[config.mk]
export PLATFORM = asap7
export DESIGN_NAME = alu_issue_stage
export DESIGN_NICKNAME = d
export VERILOG_FILES = /design/src/rtl/alu_pkg.sv /design/src/rtl/alu_sync_fifo.sv /design/src/rtl/alu_issue_stage.sv
export SDC_FILE = /design/constraint.sdc
export NUM_CORES = 1
export LEC_CHECK = 0
export BUFFER_PORTS_ARGS = -buffer_cell BUFx2_ASAP7_75t_R
export CORE_UTILIZATION = 35
export CORNER = BC
export CTS_CLUSTER_DIAMETER = 30
export DETAILED_ROUTE_END_ITERATION = 7
export HOLD_SLACK_MARGIN = 2.0
export PLACE_DENSITY = 0.57
export RECOVER_POWER = 100
export SLEW_MARGIN = 10
export SYNTH_ARGS = -nofsm -noshare
export SYNTH_HDL_FRONTEND = slang
export SYNTH_HIERARCHICAL = 1
export SYNTH_MINIMUM_KEEP_SIZE = 0
export SYNTH_SLANG_ARGS = --single-unit
[constraint.sdc]
# times in ps, capacitances in fF
create_clock -name clk_i -period 400 [get_ports clk_i]
set_input_delay 40 -clock clk_i [delete_from_list [all_inputs] [get_ports clk_i]]
set_output_delay 40 -clock clk_i [all_outputs]
set_load 2 [all_outputs]
[src/rtl/alu_pkg.sv]
// Shared ALU types: opcode encoding, the reserved opcode, and the command word
// carried from the command FIFO into the issue register.
package alu_pkg;

    typedef enum logic [2:0] {
        AND = 3'b000,
        OR  = 3'b001,
        ADD = 3'b010,
        XOR = 3'b011,
        NOR = 3'b100,
        SUB = 3'b110,
        SLT = 3'b111
    } alu_op_e;

    // Encoding with no ALU function behind it.
    localparam logic [2:0] ALU_OP_ILLEGAL = 3'b101;

    // Widest tag the command struct can carry; narrower tags are zero-extended.
    localparam int ALU_TAG_MAX_W = 16;

    // op is kept as raw bits so the reserved encoding can be represented.
    typedef struct packed {
        logic [31:0]              a;
        logic [31:0]              b;
        logic [2:0]               op;
        logic [ALU_TAG_MAX_W-1:0] tag;
        logic                     err;
    } alu_cmd_t;

endpackage

[src/rtl/alu_sync_fifo.sv]
// Single-clock FIFO with occupancy count. Pointers are log2(DEPTH) bits and
// wrap naturally; push on full and pop on empty are ignored. Read data is
// zero while empty so downstream outputs stay quiet.
module alu_sync_fifo #(
    parameter int WIDTH = 8,
    parameter int DEPTH = 4
) (
    input  logic                     clk_i,
    input  logic                     rst_ni,
    input  logic                     push_i,
    input  logic [WIDTH-1:0]         wdata_i,
    input  logic                     pop_i,
    output logic [WIDTH-1:0]         rdata_o,
    output logic [$clog2(DEPTH):0]   count_o,
    output logic                     full_o,
    output logic                     empty_o
);
    localparam int AW = $clog2(DEPTH);

    logic [WIDTH-1:0] mem [DEPTH];
    logic [AW-1:0]    wptr, rptr;
    logic [AW:0]      cnt;
    logic             do_push, do_pop;

    assign do_push = push_i & ~full_o;
    assign do_pop  = pop_i & ~empty_o;
    assign full_o  = (cnt == (AW+1)'(DEPTH));
    assign empty_o = (cnt == '0);
    assign count_o = cnt;
    assign rdata_o = empty_o ? '0 : mem[rptr];

    // Storage write; contents are don't-care until pushed.
    always_ff @(posedge clk_i) begin
        if (do_push) mem[wptr] <= wdata_i;
    end

    // Pointer and occupancy bookkeeping; push+pop together leaves count unchanged.
    always_ff @(posedge clk_i or negedge rst_ni) begin
        if (!rst_ni) begin
            wptr <= '0;
            rptr <= '0;
            cnt  <= '0;
        end else begin
            if (do_push) wptr <= wptr + AW'(1);
            if (do_pop)  rptr <= rptr + AW'(1);
            case ({do_push, do_pop})
                2'b10:   cnt <= cnt + (AW+1)'(1);
                2'b01:   cnt <= cnt - (AW+1)'(1);
                default: ;
            endcase
        end
    end

endmodule

[src/rtl/alu_issue_stage.sv]
// ALU issue stage: command FIFO -> S1 (drives ALU) -> S2 (tracks ALU result)
// -> response FIFO. Issue is gated by credits so every issued op has a
// guaranteed response slot. Optional macro ALU_ISSUE_ILLEGAL_CHK_EN flags
// opcode 3'b101 and answers it with result=0, zero=1, err=1.
module alu_issue_stage
    import alu_pkg::*;
#(
    parameter int CMD_DEPTH = 4,
    parameter int RSP_DEPTH = 4,
    parameter int TAG_W     = 4
) (
    input  logic             clk_i,
    input  logic             rst_ni,
    input  logic             cmd_valid_i,
    output logic             cmd_ready_o,
    input  logic [31:0]      cmd_a_i,
    input  logic [31:0]      cmd_b_i,
    input  logic [2:0]       cmd_op_i,
    input  logic [TAG_W-1:0] cmd_tag_i,
    output logic [31:0]      alu_a_o,
    output logic [31:0]      alu_b_o,
    output logic [2:0]       alu_op_o,
    input  logic [31:0]      alu_result_i,
    input  logic             alu_zero_i,
    output logic             rsp_valid_o,
    input  logic             rsp_ready_i,
    output logic [31:0]      rsp_result_o,
    output logic             rsp_zero_o,
    output logic [TAG_W-1:0] rsp_tag_o,
    output logic             rsp_err_o
);
    localparam int CW  = 32 + 32 + 3 + TAG_W + 1;
    localparam int RW  = 32 + 1 + TAG_W + 1;
    localparam int CCW = $clog2(CMD_DEPTH) + 1;
    localparam int RCW = $clog2(RSP_DEPTH) + 1;

    // ---------------- command side ----------------
    logic             cmd_err, cmd_push, cmd_full, cmd_empty;
    logic [CW-1:0]    cmd_wdata, cmd_rdata;
    logic [CCW-1:0]   cmd_count;
    logic [31:0]      cq_a, cq_b;
    logic [2:0]       cq_op;
    logic [TAG_W-1:0] cq_tag;
    logic             cq_err;

`ifdef ALU_ISSUE_ILLEGAL_CHK_EN
    assign cmd_err = (cmd_op_i == ALU_OP_ILLEGAL);
`else
    assign cmd_err = 1'b0;
`endif

    assign cmd_push    = cmd_valid_i & ~cmd_full;
    assign cmd_ready_o = ~cmd_full;
    assign cmd_wdata   = {cmd_a_i, cmd_b_i, cmd_op_i, cmd_tag_i, cmd_err};
    assign {cq_a, cq_b, cq_op, cq_tag, cq_err} = cmd_rdata;

    // ---------------- issue / credits ----------------
    alu_cmd_t         s1;
    logic [1:0]       vld_pipe;      // [0] = S1 valid, [1] = S2 valid
    logic [TAG_W-1:0] s2_tag;
    logic             s2_err;
    logic             issue, rsp_pop, rsp_full, rsp_empty;
    logic [RCW-1:0]   rsp_count;
    logic [RCW:0]     credits_used;

    // Slots already spoken for after this edge's response pop.
    assign rsp_pop      = rsp_valid_o & rsp_ready_i;
    assign credits_used = (RCW+1)'(rsp_count) + (RCW+1)'(vld_pipe[0])
                        + (RCW+1)'(vld_pipe[1]) - (RCW+1)'(rsp_pop);
    assign issue        = ~cmd_empty & (credits_used < (RCW+1)'(RSP_DEPTH));

    // S1 operand register; holds its last value when nothing issues. A flagged
    // op is neutralised to AND 0,0 so the ALU does harmless work in its slot.
    always_ff @(posedge clk_i or negedge rst_ni) begin
        if (!rst_ni) begin
            s1 <= '0;
        end else if (issue) begin
            s1.a   <= cq_err ? 32'd0 : cq_a;
            s1.b   <= cq_err ? 32'd0 : cq_b;
            s1.op  <= cq_err ? 3'(AND) : cq_op;
            s1.tag <= ALU_TAG_MAX_W'(cq_tag);
            s1.err <= cq_err;
        end
    end

    // Valid shift and S2 tracking; S2 lines up with the ALU's registered result.
    always_ff @(posedge clk_i or negedge rst_ni) begin
        if (!rst_ni) begin
            vld_pipe <= '0;
            s2_tag   <= '0;
            s2_err   <= 1'b0;
        end else begin
            vld_pipe <= {vld_pipe[0], issue};
            s2_tag   <= s1.tag[TAG_W-1:0];
            s2_err   <= s1.err;
        end
    end

    assign alu_a_o  = s1.a;
    assign alu_b_o  = s1.b;
    assign alu_op_o = s1.op;

    // ---------------- response side ----------------
    logic [31:0]   cap_result;
    logic          cap_zero, rsp_err_rd;
    logic [RW-1:0] rsp_wdata, rsp_rdata;

    assign cap_result = s2_err ? 32'd0 : alu_result_i;
    assign cap_zero   = s2_err | alu_zero_i;
    assign rsp_wdata  = {cap_result, cap_zero, s2_tag, s2_err};
    assign rsp_valid_o = ~rsp_empty;
    assign {rsp_result_o, rsp_zero_o, rsp_tag_o, rsp_err_rd} = rsp_rdata;

`ifdef ALU_ISSUE_ILLEGAL_CHK_EN
    assign rsp_err_o = rsp_err_rd;
`else
    logic unused_rsp_err;
    assign unused_rsp_err = rsp_err_rd;
    assign rsp_err_o      = 1'b0;
`endif

    // Signals kept for visibility but not consumed here.
    logic unused_misc;
    assign unused_misc = ^{cmd_count, rsp_full, s1.tag};

    alu_sync_fifo #(.WIDTH(CW), .DEPTH(CMD_DEPTH)) u_cmd_fifo (
        .clk_i   (clk_i),
        .rst_ni  (rst_ni),
        .push_i  (cmd_push),
        .wdata_i (cmd_wdata),
        .pop_i   (issue),
        .rdata_o (cmd_rdata),
        .count_o (cmd_count),
        .full_o  (cmd_full),
        .empty_o (cmd_empty)
    );

    // Credits guarantee this push never meets a full FIFO.
    alu_sync_fifo #(.WIDTH(RW), .DEPTH(RSP_DEPTH)) u_rsp_fifo (
        .clk_i   (clk_i),
        .rst_ni  (rst_ni),
        .push_i  (vld_pipe[1]),
        .wdata_i (rsp_wdata),
        .pop_i   (rsp_pop),
        .rdata_o (rsp_rdata),
        .count_o (rsp_count),
        .full_o  (rsp_full),
        .empty_o (rsp_empty)
    );

endmodule

# After elaboration in Yosys (flattened, before gate mapping)
# Memories as Yosys holds them, arrays and structs flattened. A register that Yosys moved wholly into a read port is not among the register bits.
# Index checks and enable logic that the tools add are counted.
[word_totals]
register_bits = 22
latchBits = 0
ram_bits = 436
rom_bits = 0
inputBits = 108
word_cells = 56
memories = 2
[mem_list]
columns = ["name", "words", "width", "read_ports", "rd_clocked_by_memory_dff", "wr", "line", "source"]
rows = [
  ["u_cmd_fifo.mem", 4, 71, 1, 1, 1, "alu_sync_fifo.sv:20", "logic [WIDTH-1:0] mem [DEPTH];"],
  ["u_rsp_fifo.mem", 4, 38, 1, 0, 1, "alu_sync_fifo.sv:20", ""],
]
[classes]
n_addsub = 11
mul = 0
div = 0
n_lt_le_gt_ge = 1
eq_ne = 6
shift = 0
n_mux = 9
bitwise = 12
reduce_logical = 5
[ops]
columns = ["operator", "count"]
rows = [
  ["72-bit 2-to-1 mux", 1],
  ["38-bit 2-to-1 mux", 1],
  ["32-bit 2-to-1 mux", 1],
  ["3-bit one-hot mux with 2 select lines", 2],
  ["2-bit by 1-bit adder with 2-bit output, second input constant", 4],
  ["1-bit AND", 7],
  ["3-bit by 1-bit adder with 3-bit output, second input constant", 2],
  ["3-bit equality test, second input constant", 2],
  ["3-bit logical NOT", 2],
  ["3-bit by 1-bit subtractor with 3-bit output, second input constant", 2],
  ["3-bit by 1-bit adder with 4-bit output", 1],
  ["4-bit by 1-bit adder with 4-bit output", 1],
  ["2-bit by 1-bit equality test with 1-bit output, second input constant", 2],
  ["2-bit equality test, second input constant", 2],
  ["4-bit by 3-bit less-than comparator with 1-bit output, second input constant", 1],
  ["1-bit 2-to-1 mux", 4],
  ["1-bit NOT", 4],
  ["2-bit nonzero test", 2],
  ["4-bit by 1-bit subtractor with 4-bit output", 1],
  ["1-bit logical NOT", 1],
  ["1-bit OR", 1],
]

# Depth between registers and ports, before layout
# Gate-level depths: netlist of the first run.
[depth]
word_depth = 9
ltp_mapped = 15

# Modules after synthesis
# Netlist of the first run, hierarchy kept.
[modules_own_cells]
columns = ["module", "instances", "cells_each", "area_per_inst_um2", "seq_area_each_um2"]
rows = [
  ["alu_sync_fifo (u_cmd_fifo)", 1, 1542, 196.130, 86.634],
  ["alu_sync_fifo (u_rsp_fifo)", 1, 839, 107.877, 46.977],
  ["alu_issue_stage", 1, 452, 59.807, 29.947],
]

# Worst setup path before layout of the first run
# OpenSTA, ideal clock, no wires.
[synth_timing]
kind = "register to register"
from = "register u_rsp_fifo.cnt[0], in the netlist u_rsp_fifo/count_o[0]"
to = "register u_cmd_fifo.cnt[1], in the netlist u_cmd_fifo/count_o[1]"
arrival_time_ps = 334.3
required_time_ps = 394.5
path_slack_ps = 60.1
stages_incl_launch_ff = 15
n_path_buf = 3
cell_sequence = "DFFASRHQNx1 -> NAND2x2 -> OR2x2 -> BUFx2 -> BUFx2 -> INVx1 -> INVx2 -> AO21x1 -> AO31x2 -> AO221x2 -> INVx2 -> BUFx3 -> OR3x1 -> OA211x2 -> AO21x1"
[synth_between]
elab_chain_len = 9
elab_cells_between_ends = 13
classes_between = "3 x add/sub; 1 x order compare; 2 x eq/ne; 1 x mux; 4 x bitwise; 2 x reduce/logical"
[synth_rtl]
columns = ["item", "line", "source"]
rows = [
  ["start: declaration", "alu_sync_fifo.sv:22", "logic [AW:0] cnt;"],
  ["start signal: assignment", "alu_sync_fifo.sv:47", "2'b10: cnt <= cnt + (AW+1)'(1);"],
  ["start signal: assignment", "alu_sync_fifo.sv:48", "2'b01: cnt <= cnt - (AW+1)'(1);"],
  ["3-bit logical NOT (*)", "alu_sync_fifo.sv:28", "assign empty_o = (cnt == '0);"],
  ["net rsp_empty", "alu_issue_stage.sv:62", "logic issue, rsp_pop, rsp_full, rsp_empty;"],
  ["1-bit NOT (*)", "alu_issue_stage.sv:111", "assign rsp_valid_o = ~rsp_empty;"],
  ["net rsp_valid_o", "alu_issue_stage.sv:25", "output logic rsp_valid_o,"],
  ["1-bit AND (*)", "alu_issue_stage.sv:67", "assign rsp_pop = rsp_valid_o & rsp_ready_i;"],
  ["4-bit by 1-bit subtractor with 4-bit output (*)", "alu_issue_stage.sv:69", "+ (RCW+1)'(vld_pipe[1]) - (RCW+1)'(rsp_pop);"],
  ["4-bit by 3-bit less-than comparator with 1-bit output (*)", "alu_issue_stage.sv:70", "assign issue = ~cmd_empty & (credits_used < (RCW+1)'(RSP_DEPTH));"],
  ["1-bit AND (*)", "alu_issue_stage.sv:70", ""],
  ["net issue", "alu_issue_stage.sv:62", ""],
  ["1-bit AND (*)", "alu_sync_fifo.sv:26", "assign do_pop = pop_i & ~empty_o;"],
  ["2-bit by 1-bit equality test with 1-bit output or 2-bit equality test (tied branches)", "alu_sync_fifo.sv:46", "case ({do_push, do_pop})"],
  ["3-bit one-hot mux with 2 select lines or 2-bit nonzero test (tied branches)", "--", ""],
  ["end signal: assignment", "alu_sync_fifo.sv:47", ""],
  ["end signal: assignment", "alu_sync_fifo.sv:48", ""],
  ["end: declaration", "alu_sync_fifo.sv:22", ""],
]
# The timed path passes the listed nets; every way through them passes the cells marked *.
# A chain may end at the register's enable or synchronous reset.

# Worst setup path in the final report of the first run
[layout_timing]
from = "register u_cmd_fifo.cnt[1], in the netlist u_cmd_fifo/count_o[1]"
to = "memory u_cmd_fifo/mem[2][38] (netlist bit)"
[layout_between]
elab_chain_len = 6
[layout_rtl]
columns = ["item", "line", "source"]
rows = [
  ["3-bit equality test", "alu_sync_fifo.sv:27", "assign full_o = (cnt == (AW+1)'(DEPTH));"],
  ["net cmd_full", "alu_issue_stage.sv:38", "logic cmd_err, cmd_push, cmd_full, cmd_empty;"],
  ["1-bit NOT", "alu_issue_stage.sv:52", "assign cmd_push = cmd_valid_i & ~cmd_full;"],
  ["1-bit AND", "alu_issue_stage.sv:52", ""],
  ["net cmd_push", "alu_issue_stage.sv:38", ""],
  ["1-bit AND", "alu_sync_fifo.sv:25", "assign do_push = push_i & ~full_o;"],
  ["1-bit 2-to-1 mux", "alu_sync_fifo.sv:34", "if (do_push) mem[wptr] <= wdata_i;"],
  ["1-bit 2-to-1 mux (implied by the code)", "alu_sync_fifo.sv:34", ""],
  ["end: declaration", "alu_sync_fifo.sv:20", ""],
]
# The timed path passes the listed nets, and every way through them passes these cells.

==> results of run 1 <==
[where the power goes]
group	switching, W	internal, W	total [W]
clock network	0.000752	0.000843	0.00160
logic	0.00318	0.00373	0.00692
registers	0.000651	0.00382	0.00447
total	0.00459	0.00840	0.0130
[worst max-delay path: cells and delay by family, from the launching register on]
family,cells,cell delay (ps)
flip-flops,1,56
AND/OR/NAND/NOR,5,98
buffers and inverters,4,154
AO/OA/AOI/OAI,2,38
[routing by layer]
metal,track usage [%],vias up
M1,-,9924
M2,18.6,13292
M3,16.5,845
M4,1.49,163
M5,1.24,0
M6,0,0
M7,0,-
[final timing paths]
path,cells after the start,end,startpoint
worst min-delay path,4,u_rsp_fifo/mem[2][6],alu_result_i[0]
min in group asynchronous,5,alu_b_o[28],rst_ni
worst min register to register,1,s2_tag[1],s1[2]
max in group asynchronous,5,alu_a_o[30],rst_ni
worst max-delay path,11,u_cmd_fifo/mem[2][38],u_cmd_fifo/count_o[1]
worst max register to register,11,u_cmd_fifo/mem[2][38],u_cmd_fifo/count_o[1]
[flip-flops by register name, indices dropped and copies added, names as in the netlist, 3 cells and up]
signal              count
u_cmd_fifo/mem        288
u_rsp_fifo/mem        148
alu_a_o                32
alu_b_o                32
s1                      5
s2_tag                  4
alu_op_o                3
u_cmd_fifo/count_o      3
u_rsp_fifo/count_o      3
[layout make-up]
class | count | area, um2 | share of cell area (%)
Tap cell | 296 | 8.63 | 2.12
Clock buffer | 42 | 11.7 | 2.87
Timing Repair Buffer | 611 | 45.4 | 11.2
Tie cell | 98 | 4.29 | 1.05
Sequential cell | 529 | 162 | 39.9
Inverter | 321 | 14.1 | 3.47
Multi-Input combinational cell | 1668 | 159 | 39.0
Clock inverter | 14 | 1.55 | 0.380
[placed cells by master, fill, tap and decap left out, types with 9 or more instances in the layout]
cell / n
AND2x2: 41
AND3x1: 113
AO21x1: 392
AO21x2: 121
BUFx16f: 28
BUFx2: 589
BUFx3: 13
BUFx6f: 9
DFFASRHQNx1: 93
DFFHQNx1: 436
INVx1: 318
NAND2x1: 226
NOR2x1: 334
OA211x2: 228
OA21x2: 181
TIEHIx1: 93
XNOR2x2: 10
[through the flow]
step	hold WS (ps)	instance area, um2
final	5.77	407
after floorplan	23.1	365
after global routing	4.00	407
after detailed placement	32.8	369
after global placement	33.4	369
after CTS	2.36	408
==> results.md, run 1 <==
- Clock Skew: approximately 7.9 ps
- Fraction of layout cells with a size suffix above 1: around two fifths
- GR Util All Layers: 7.79%
- Fin. Hold Viols: 0
- Crit path kind: flip-flop to flip-flop
- Post-CTS setup buffer count: 0
- Clock transition at path regs: 15 ps
- M3 WL: 3.76 mm
- Fmax: 2720 MHz
- Final Power: 0.0130 W
- Cell Chain, Critical Path: NAND2x1, NOR2x1, INVx1, AND2x2, AND2x2, OA211x2, BUFx2, BUFx2, NOR2x1, AO21x1, BUFx2
- Layout Nets: around 3400
- Crit share post-route: 91.7%
- CTS sink cnt: around 530
- Worst-Margin Slew: between 200 and 300 ps
- Fill count: approximately 5200
- CP startpoint kind: flip-flop
- DIE AREA: around 0.0012 mm2
- Worst reg-to-reg setup slack: 33 ps
- Setup TNS: 0 ps
- CP max stage cell: BUFx2
- Die Width: around 34 um
- WL/cell: roughly 2.2 um
- Row cnt: ~120
- Post-route minimum period: approximately 370 ps
- Final Util: about two fifths
- Dpl ws: 70.1 ps
- M4 routed WL: 465 um
- CP dominant cell by count: BUFx2
- DRC: 0
- Post-cts resize count: 0
- Worst Path Max Fanout: 44
- Final WL: 7.72 mm
- Vias in the first global route: about 22000
- IO Port Bufs: ~210
- Post-CTS Hold Buffers: roughly 350
- CTS tree: done
- Syn_area_per_cell: approximately 0.13 um2
- Routability-driven placement congestion ratio: roughly 0.52
- H-tree depth: 1
- Num CTS Buffers: 30
- VDD IR-drop max: about 13 mV
- Finished Layout Cells: 3579
- Starting density of the core: 35.3%
- Top Metal Used: M5
- Status: completed
- Synth warn: 34
- Rel. slew slack: approximately 6.7%
- Wl on M2: 3.33 mm
- ANT cells: 0
- Worst path arrival time: 441 ps
- Vias per cell: ~6.8
- Max Slew Vio Count: 0
- Max Cap Viol: 0
- I/O pin total: around 220
- Area growth, synth to finish: 12.6%
- CP Capture Type: flip-flop
- Grt ovf: 0
- Post-route ant nets: 0
- Worst Hold Class: input pin to flip-flop
- CTS Buffer Depth: 3
- CP peak stage delay: slightly above 70 ps
- Die Y-Extent: ~34 um
- Final setup viols: 0
- Power per Cell Area: 31900 mW/mm2
- Post-Syn Area: between 300 and 400 um2
- Clock Latency Late Sink: roughly 80 ps
- Data required, critical path: about 470 ps
- Placed cell count: around 3200
- Root buf cell: BUFx8
- Largest net degree at the start of global routing: just over 90
- DP HPWL: between 4 and 5 mm
- Vias: about 24000
- Core ar.: roughly 0.001 mm2
- Unrepaired setup endpoints after global routing: no
- Syn Inst Count: between 2000 and 3000
- First-pass GRT wire length: 11.8 mm
- Static leakage: about 230 nW
- Final worst-path setup slack: ~33 ps
- DR pass1 iterations: 3
- 1st-iter DRT viols: around 550
No activity file was read; power rests on OpenSTA's default activity.
==> run 2: changes to the inputs <==
Settings changed: PLACE_DENSITY 0.57 to unset.
==> run 2 against run 1 <==
Wire length is 0.26% higher. Critical path depth is 1 lower. Combinational power hardly changed. Die area stayed put. Clock power is 6% lower. Worst setup slack worse by 4.3 ps. Critical path type unchanged. Largest cell class unchanged.
==> results.md, run 2 (same netlist as run 1, synthesis figures left out) <==
- Clock Skew: 11.1 ps (was 7.93 ps)
- DR pass1 iterations: 4 (was 3)
- Minimum hold slack: 5.44 ps (was 5.77 ps)
- Clock transition at path regs: 16 ps (was 15 ps)
- CTS sink cnt: 529 (unchanged)
- DRC: 0 (unchanged)
- Clock Latency Late Sink: 80 ps (was 79 ps)
- Power per Cell Area: 32000 mW/mm2 (was 31900 mW/mm2)
- DP HPWL: 4.48 mm (was 4.56 mm)
- Worst Setup SP: u_cmd_fifo/count_o[1] (unchanged)
- Post-route minimum period: 371 ps (was 367 ps)
- Fmax: 2690 MHz (was 2720 MHz)
- ANT cells: 0 (unchanged)
- Post-route ant nets: 0 (unchanged)
- Reg area: 162 um2 (unchanged)
- Grt ovf: 0 (unchanged)
- Largest net degree at the start of global routing: 210 (was 91)
- Worst path arrival time: 443 ps (was 441 ps)
- DIE AREA: 0.00116 mm2 (unchanged)
- Worst reg-to-reg setup slack: 29 ps (was 33 ps)
- Reg-to-reg critical path startpoint: u_cmd_fifo/count_o[1] (unchanged)
- Wl on M2: 3.31 mm (was 3.33 mm)
- Fill count: 5084 (was 5203)
- Commonest non-fill, non-tap cell in the layout: BUFx2 (unchanged)
- 1st-iter DRT viols: 560 (was 551)
- Layout Nets: 3338 (was 3367)
- Worst Hold Class: input pin to flip-flop (unchanged)
- Setup TNS: 0 ps (unchanged)
- Root buf cell: BUFx8 (unchanged)
- Post-cts resize count: 0 (unchanged)
- Crit share post-route: 92.8% (was 91.7%)
- Die Y-Extent: 34.1 um (unchanged)
- Final Util: 39.5% (was 39.8%)
- Vias in the first global route: 22063 (was 22206)
- Final setup viols: 0 (unchanged)
- Status: completed (unchanged)
- R2R depth: 10 (was 11)
- IO Port Bufs: 213 (unchanged)
- Unrepaired setup endpoints after global routing: no (unchanged)
- Static leakage: 229 nW (was 231 nW)
- Commonest non-fill, non-tap cells in the layout: 570 x BUFx2, 436 x DFFHQNx1, 392 x AO21x1 (was 589 x BUFx2, 436 x DFFHQNx1, 392 x AO21x1)
- Num CTS Buffers: 28 (was 30)
- GR Util All Layers: 7.77% (was 7.79%)
- Max Cap Viol: 0 (unchanged)
- Starting density of the core: 35.3% (unchanged)
- M4 routed WL: 538 um (was 465 um)
- Die Width: 34.1 um (unchanged)
- HP Start: cmd_b_i[27] (was alu_result_i[0])
- Post-CTS setup buffer count: 0 (unchanged)
- Reg with most FFs: u_cmd_fifo/mem (unchanged)
- Data required, critical path: 471 ps (was 474 ps)
- Final WL: 7.74 mm (was 7.72 mm)
- Max FFs per register: 288 (unchanged)
- Max Slew Vio Count: 0 (unchanged)
- VDD IR-drop max: 18.2 mV (was 13.1 mV)
- Worst-Margin Slew: 295 ps (was 298 ps)
- Row cnt: 118 (unchanged)
- Multi-input logic area: 158 um2 (was 159 um2)
- CP Capture Point: u_cmd_fifo/mem[2][57] (was u_cmd_fifo/mem[2][38])
- CTS tree: done (unchanged)
- Vias: 24383 (was 24224)
- First-pass GRT wire length: 11.8 mm (about the same)
- CP Capture Type: flip-flop (unchanged)
- Rel. slew slack: 7.92% (was 6.75%)
- Worst Path Max Fanout: 70 (was 44)
- Area growth, synth to finish: 11.7% (was 12.6%)
- Vias per cell: 6.87 (was 6.77)
- Fraction of layout cells with a size suffix above 1: 37.8% (was 38.4%)
- Crit path kind: flip-flop to flip-flop (unchanged)
- CP startpoint kind: flip-flop (unchanged)
- I/O pin total: 215 (unchanged)
- Fin. Hold Viols: 0 (unchanged)
- Routability-driven placement congestion ratio: 0.523 (was 0.524)
- CTS Buffer Depth: 3 (unchanged)
- H-tree depth: 1 (unchanged)
- Reg-to-reg endpoint: u_cmd_fifo/mem[2][57] (was u_cmd_fifo/mem[2][38])
- M3 WL: 3.73 mm (was 3.76 mm)
- Top Registers: u_cmd_fifo/mem (288), u_rsp_fifo/mem (148) (unchanged)
- Final Power: 0.0129 W (was 0.0130 W)
- Core ar.: 0.00102 mm2 (unchanged)
- WL/cell: 2.18 um (was 2.16 um)
==> run 2: cell count changes in the layout (fill, tap and decap cells not counted), moves of 2 or more <==
cell | previous run | this run
BUFx2 | 589 | 570
BUFx3 | 13 | 9
INVx3 | 7 | 3
BUFx12 | 2 | 4
BUFx6f | 9 | 7
INVx6 | 0 | 2
==> run 2: layout make-up <==
class / instances / area share, %
Sequential cell: 529 / 40.2
Multi-Input combinational cell: 1668 / 39.3
Timing Repair Buffer: 584 / 10.9
Inverter: 321 / 3.50
Clock buffer: 45 / 2.81
Tap cell: 296 / 2.14
Tie cell: 98 / 1.06
Clock inverter: 7 / 0.134
==> run 2: worst min-delay path by stage <==
stage	endpoint	slack, ps	cells after the start
2_1_floorplan	alu_a_o[0]	23	0
3_3_place_gp	s2_tag[0]	35	1
3_5_place_dp	s2_tag[0]	35	1
4_1_cts	u_rsp_fifo/mem[0][33]	2	4
5_1_grt	u_cmd_fifo/mem[2][44]	2	4
6_report	u_cmd_fifo/mem[3][35]	5	4
==> run 2: repair_timing <==
item / in CTS / in global routing
endpoints found under the setup margin: 0 / 0
hold buffers: 337 / 0
endpoints found under the hold margin: 439 / 0
==> run 2: stage by stage <==
stage,worst slack (ps),cells,area (um2)
floorplan,63.0,2906,365
CTS,46.2,3547,404
global route,22.3,3548,404
global placement,75.8,3158,368
finish,28.7,3548,404
detailed placement,68.9,3158,368
==> run 2: layer usage <==
metal	vias up	share of wire (%)	global-route usage, %
M2	13384	43	19.0
M5	0	2.1	1.20
M6	0	0	0
M3	986	48	16.1
M4	149	7.0	1.45
M7	-	0	0
M1	9864	-	-
==> run 2: power by group <==
part	total, W	internal, W	switching [W]
clock network	0.00151	0.000797	0.000713
logic	0.00695	0.00376	0.00319
registers	0.00447	0.00382	0.000645
total	0.0129	0.00838	0.00455
==> run 2: critical path: stages, from the launching register on <==
cell	delay, ps
DFFASRHQNx1	57
NAND2x1	34
NOR2x1	12
INVx1	11
AND2x2	21
AND2x2	17
OA211x2	22
BUFx2	91
NOR2x1	23
AO21x1	20
BUFx2	14
==> run 3: changes to the inputs <==
Settings changed: CORE_UTILIZATION 35 to 55, PLACE_DENSITY set to 0.76.
==> run 3 against run 2 <==
Cell count is 3.0% lower. Register-to-register slack better by 8 ps. Worst setup slack better by 8.3 ps. Flip-flop and latch count unchanged. Critical path depth unchanged. First-iteration DRC count rose by 8.6%. Cell area shrank 1.5%.
==> results.md, run 3 (same netlist as run 1, synthesis figures left out) <==
- DRC: 0 (unchanged)
- CP startpoint kind: flip-flop (unchanged)
- Post-CTS setup buffer count: 0 (unchanged)
- Finished Layout Cells: 3442 (was 3548)
- Status: completed (unchanged)
- Max FFs per register: 288 (unchanged)
- Worst Hold Class: input pin to flip-flop (unchanged)
- Commonest non-fill, non-tap cell in the layout: BUFx2 (unchanged)
- Fin. Hold Viols: 0 (unchanged)
- Core ar.: 650 um2 (was 0.00102 mm2)
- Row cnt: 94 (was 118)
- Power per Cell Area: 32100 mW/mm2 (was 32000 mW/mm2)
- CTS Buffer Depth: 3 (unchanged)
- Max Slew Vio Count: 0 (unchanged)
- VDD IR-drop max: 13.4 mV (was 18.2 mV)
- Starting density of the core: 55.6% (was 35.3%)
- Setup TNS: 0 ps (unchanged)
- CTS sink cnt: 529 (unchanged)
- Data required, critical path: 469 ps (was 471 ps)
- Post-route ant nets: 0 (unchanged)
- Fraction of layout cells with a size suffix above 1: 37.1% (was 37.8%)
- Vias in the first global route: 22939 (was 22063)
- DIE AREA: 763 um2 (was 0.00116 mm2)
- Die Y-Extent: 27.6 um (was 34.1 um)
- Worst path arrival time: 432 ps (was 443 ps)
- Vias: 24626 (was 24383)
- Area growth, synth to finish: 10.0% (was 11.7%)
- Die Width: 27.6 um (was 34.1 um)
- Clock transition at path regs: 17 ps (was 16 ps)
- Final Power: 0.0128 W (was 0.0129 W)
- CP Capture Type: flip-flop (unchanged)
- Final WL: 7.27 mm (was 7.74 mm)
- Routability-driven placement congestion ratio: 0.555 (was 0.523)
- Wl on M2: 2.76 mm (was 3.31 mm)
- Cell Chain, Critical Path: NAND2x1, NOR2x1, INVx1, AND2x2, AND2x2, OA211x2, BUFx2, NOR2x1, AO21x1, BUFx2 (unchanged)
- Worst-Margin Slew: 284 ps (was 295 ps)
- Top Registers: u_cmd_fifo/mem (288), u_rsp_fifo/mem (148) (unchanged)
- Rel. slew slack: 11.4% (was 7.92%)
- Max Cap Viol: 0 (unchanged)
- Crit path kind: flip-flop to flip-flop (unchanged)
- DP HPWL: 4.34 mm (was 4.48 mm)
- Reg with most FFs: u_cmd_fifo/mem (unchanged)
- Grt ovf: 0 (unchanged)
- WL/cell: 2.11 um (was 2.18 um)
- First-pass GRT wire length: 11.4 mm (was 11.8 mm)
- Num CTS Buffers: 27 (was 28)
- GR Util All Layers: 11.1% (was 7.77%)
- DR pass1 iterations: 4 (unchanged)
- Layout Nets: 3294 (was 3338)
- Final Util: 61.2% (was 39.5%)
- M3 WL: 3.70 mm (was 3.73 mm)
- CP peak stage delay: 102 ps (was 91 ps)
- M4 routed WL: 646 um (was 538 um)
- Clock Latency Late Sink: 76 ps (was 80 ps)
- Final setup viols: 0 (unchanged)
- Crit share post-route: 90.7% (was 92.8%)
- 1st-iter DRT viols: 608 (was 560)
- Clock Skew: 8.84 ps (was 11.1 ps)
- Vias per cell: 7.15 (was 6.87)
- Fmax: 2760 MHz (was 2690 MHz)
- CP max stage cell: BUFx2 (unchanged)
- Placed cell count: 3106 (was 3158)
- Root buf cell: BUFx8 (unchanged)
- IO Port Bufs: 213 (unchanged)
- Post-route minimum period: 363 ps (was 371 ps)
- Static leakage: 226 nW (was 229 nW)
- Unrepaired setup endpoints after global routing: no (unchanged)
- I/O pin total: 215 (unchanged)
- ANT cells: 0 (unchanged)
- Commonest non-fill, non-tap cells in the layout: 526 x BUFx2, 436 x DFFHQNx1, 392 x AO21x1 (was 570 x BUFx2, 436 x DFFHQNx1, 392 x AO21x1)
- H-tree depth: 1 (unchanged)
- CTS tree: done (unchanged)
- Worst Path Max Fanout: 74 (was 70)
- Largest net degree at the start of global routing: 137 (was 210)
-- run 3: changes by cell type in the layout (fill, tap and decap cells not counted), moves of 3 or more --
cell    before  now
INVx3        3   11
BUFx2      570  526
BUFx4f       6    1
BUFx6f       7    3
BUFx3        9   12
INVx1      318  315
-- run 3: cell type report --
| class | instances | area (um2) |
|---|---|---|
| sequential | 529 | 162 |
| timing repair buffer | 541 | 40.4 |
| clock inverter | 15 | 1.18 |
| tie | 98 | 4.29 |
| clock buffer | 34 | 9.62 |
| tap | 236 | 6.88 |
| fill | 3412 | 252 |
| inverter | 321 | 14.1 |
| multi-input combinational | 1668 | 159 |
-- run 3: where the power goes --
group	internal, W	switching, W	leakage (nW)	total [W]
Clock	0.000702	0.000709	10.4	0.00141
Combinational	0.00370	0.00317	137	0.00687
Sequential	0.00382	0.000667	79.3	0.00449
Total	0.00823	0.00454	226	0.0128
-- run 3: per-stage QoR --
stage / worst slack (ps) / area [um2] / hold WS, ps
3_5_place_dp: 71.6 / 367 / 33.7
3_3_place_gp: 80.4 / 367 / 33.5
2_1_floorplan: 63.0 / 365 / 23.1
4_1_cts: 51.4 / 398 / 2.02
5_1_grt: 24.6 / 397 / 2.33
6_report: 37.1 / 397 / 5.25
-- run 3: timing repair --
item | CTS | global route
resized for setup | 0 | 0
hold buffers | 283 | 3
endpoints found under the hold margin | 419 | 7
-- run 3: layer usage --
metal  GRT usage [%]  share of wire [%]
M7                 0                  0
M6                 0                  0
M5              1.77                2.3
M4              2.09                8.9
M3              24.4                 51
M2              25.4                 38
-- run 3: path summary, 6_finish.rpt --
path	start	to	slack, ps	cells after the start
max reg2reg	u_cmd_fifo/count_o[1]	u_cmd_fifo/mem[2][12]	37	10
min	alu_result_i[14]	u_rsp_fifo/mem[3][20]	5	4
max	u_cmd_fifo/count_o[1]	u_cmd_fifo/mem[2][12]	37	10
max in group asynchronous	rst_ni	alu_b_o[12]	281	4
min in group asynchronous	rst_ni	alu_a_o[18]	6	4
min reg2reg	s1[0]	s2_err	28	1
-- run 3: worst max-delay path: cells and delay by family, from the launching register on --
| family | cells | cell delay, ps |
|---|---|---|
| AND/OR/NAND/NOR | 5 | 102 |
| buffers and inverters | 3 | 127 |
| flip-flops | 1 | 55 |
| AO/OA/AOI/OAI | 2 | 40 |
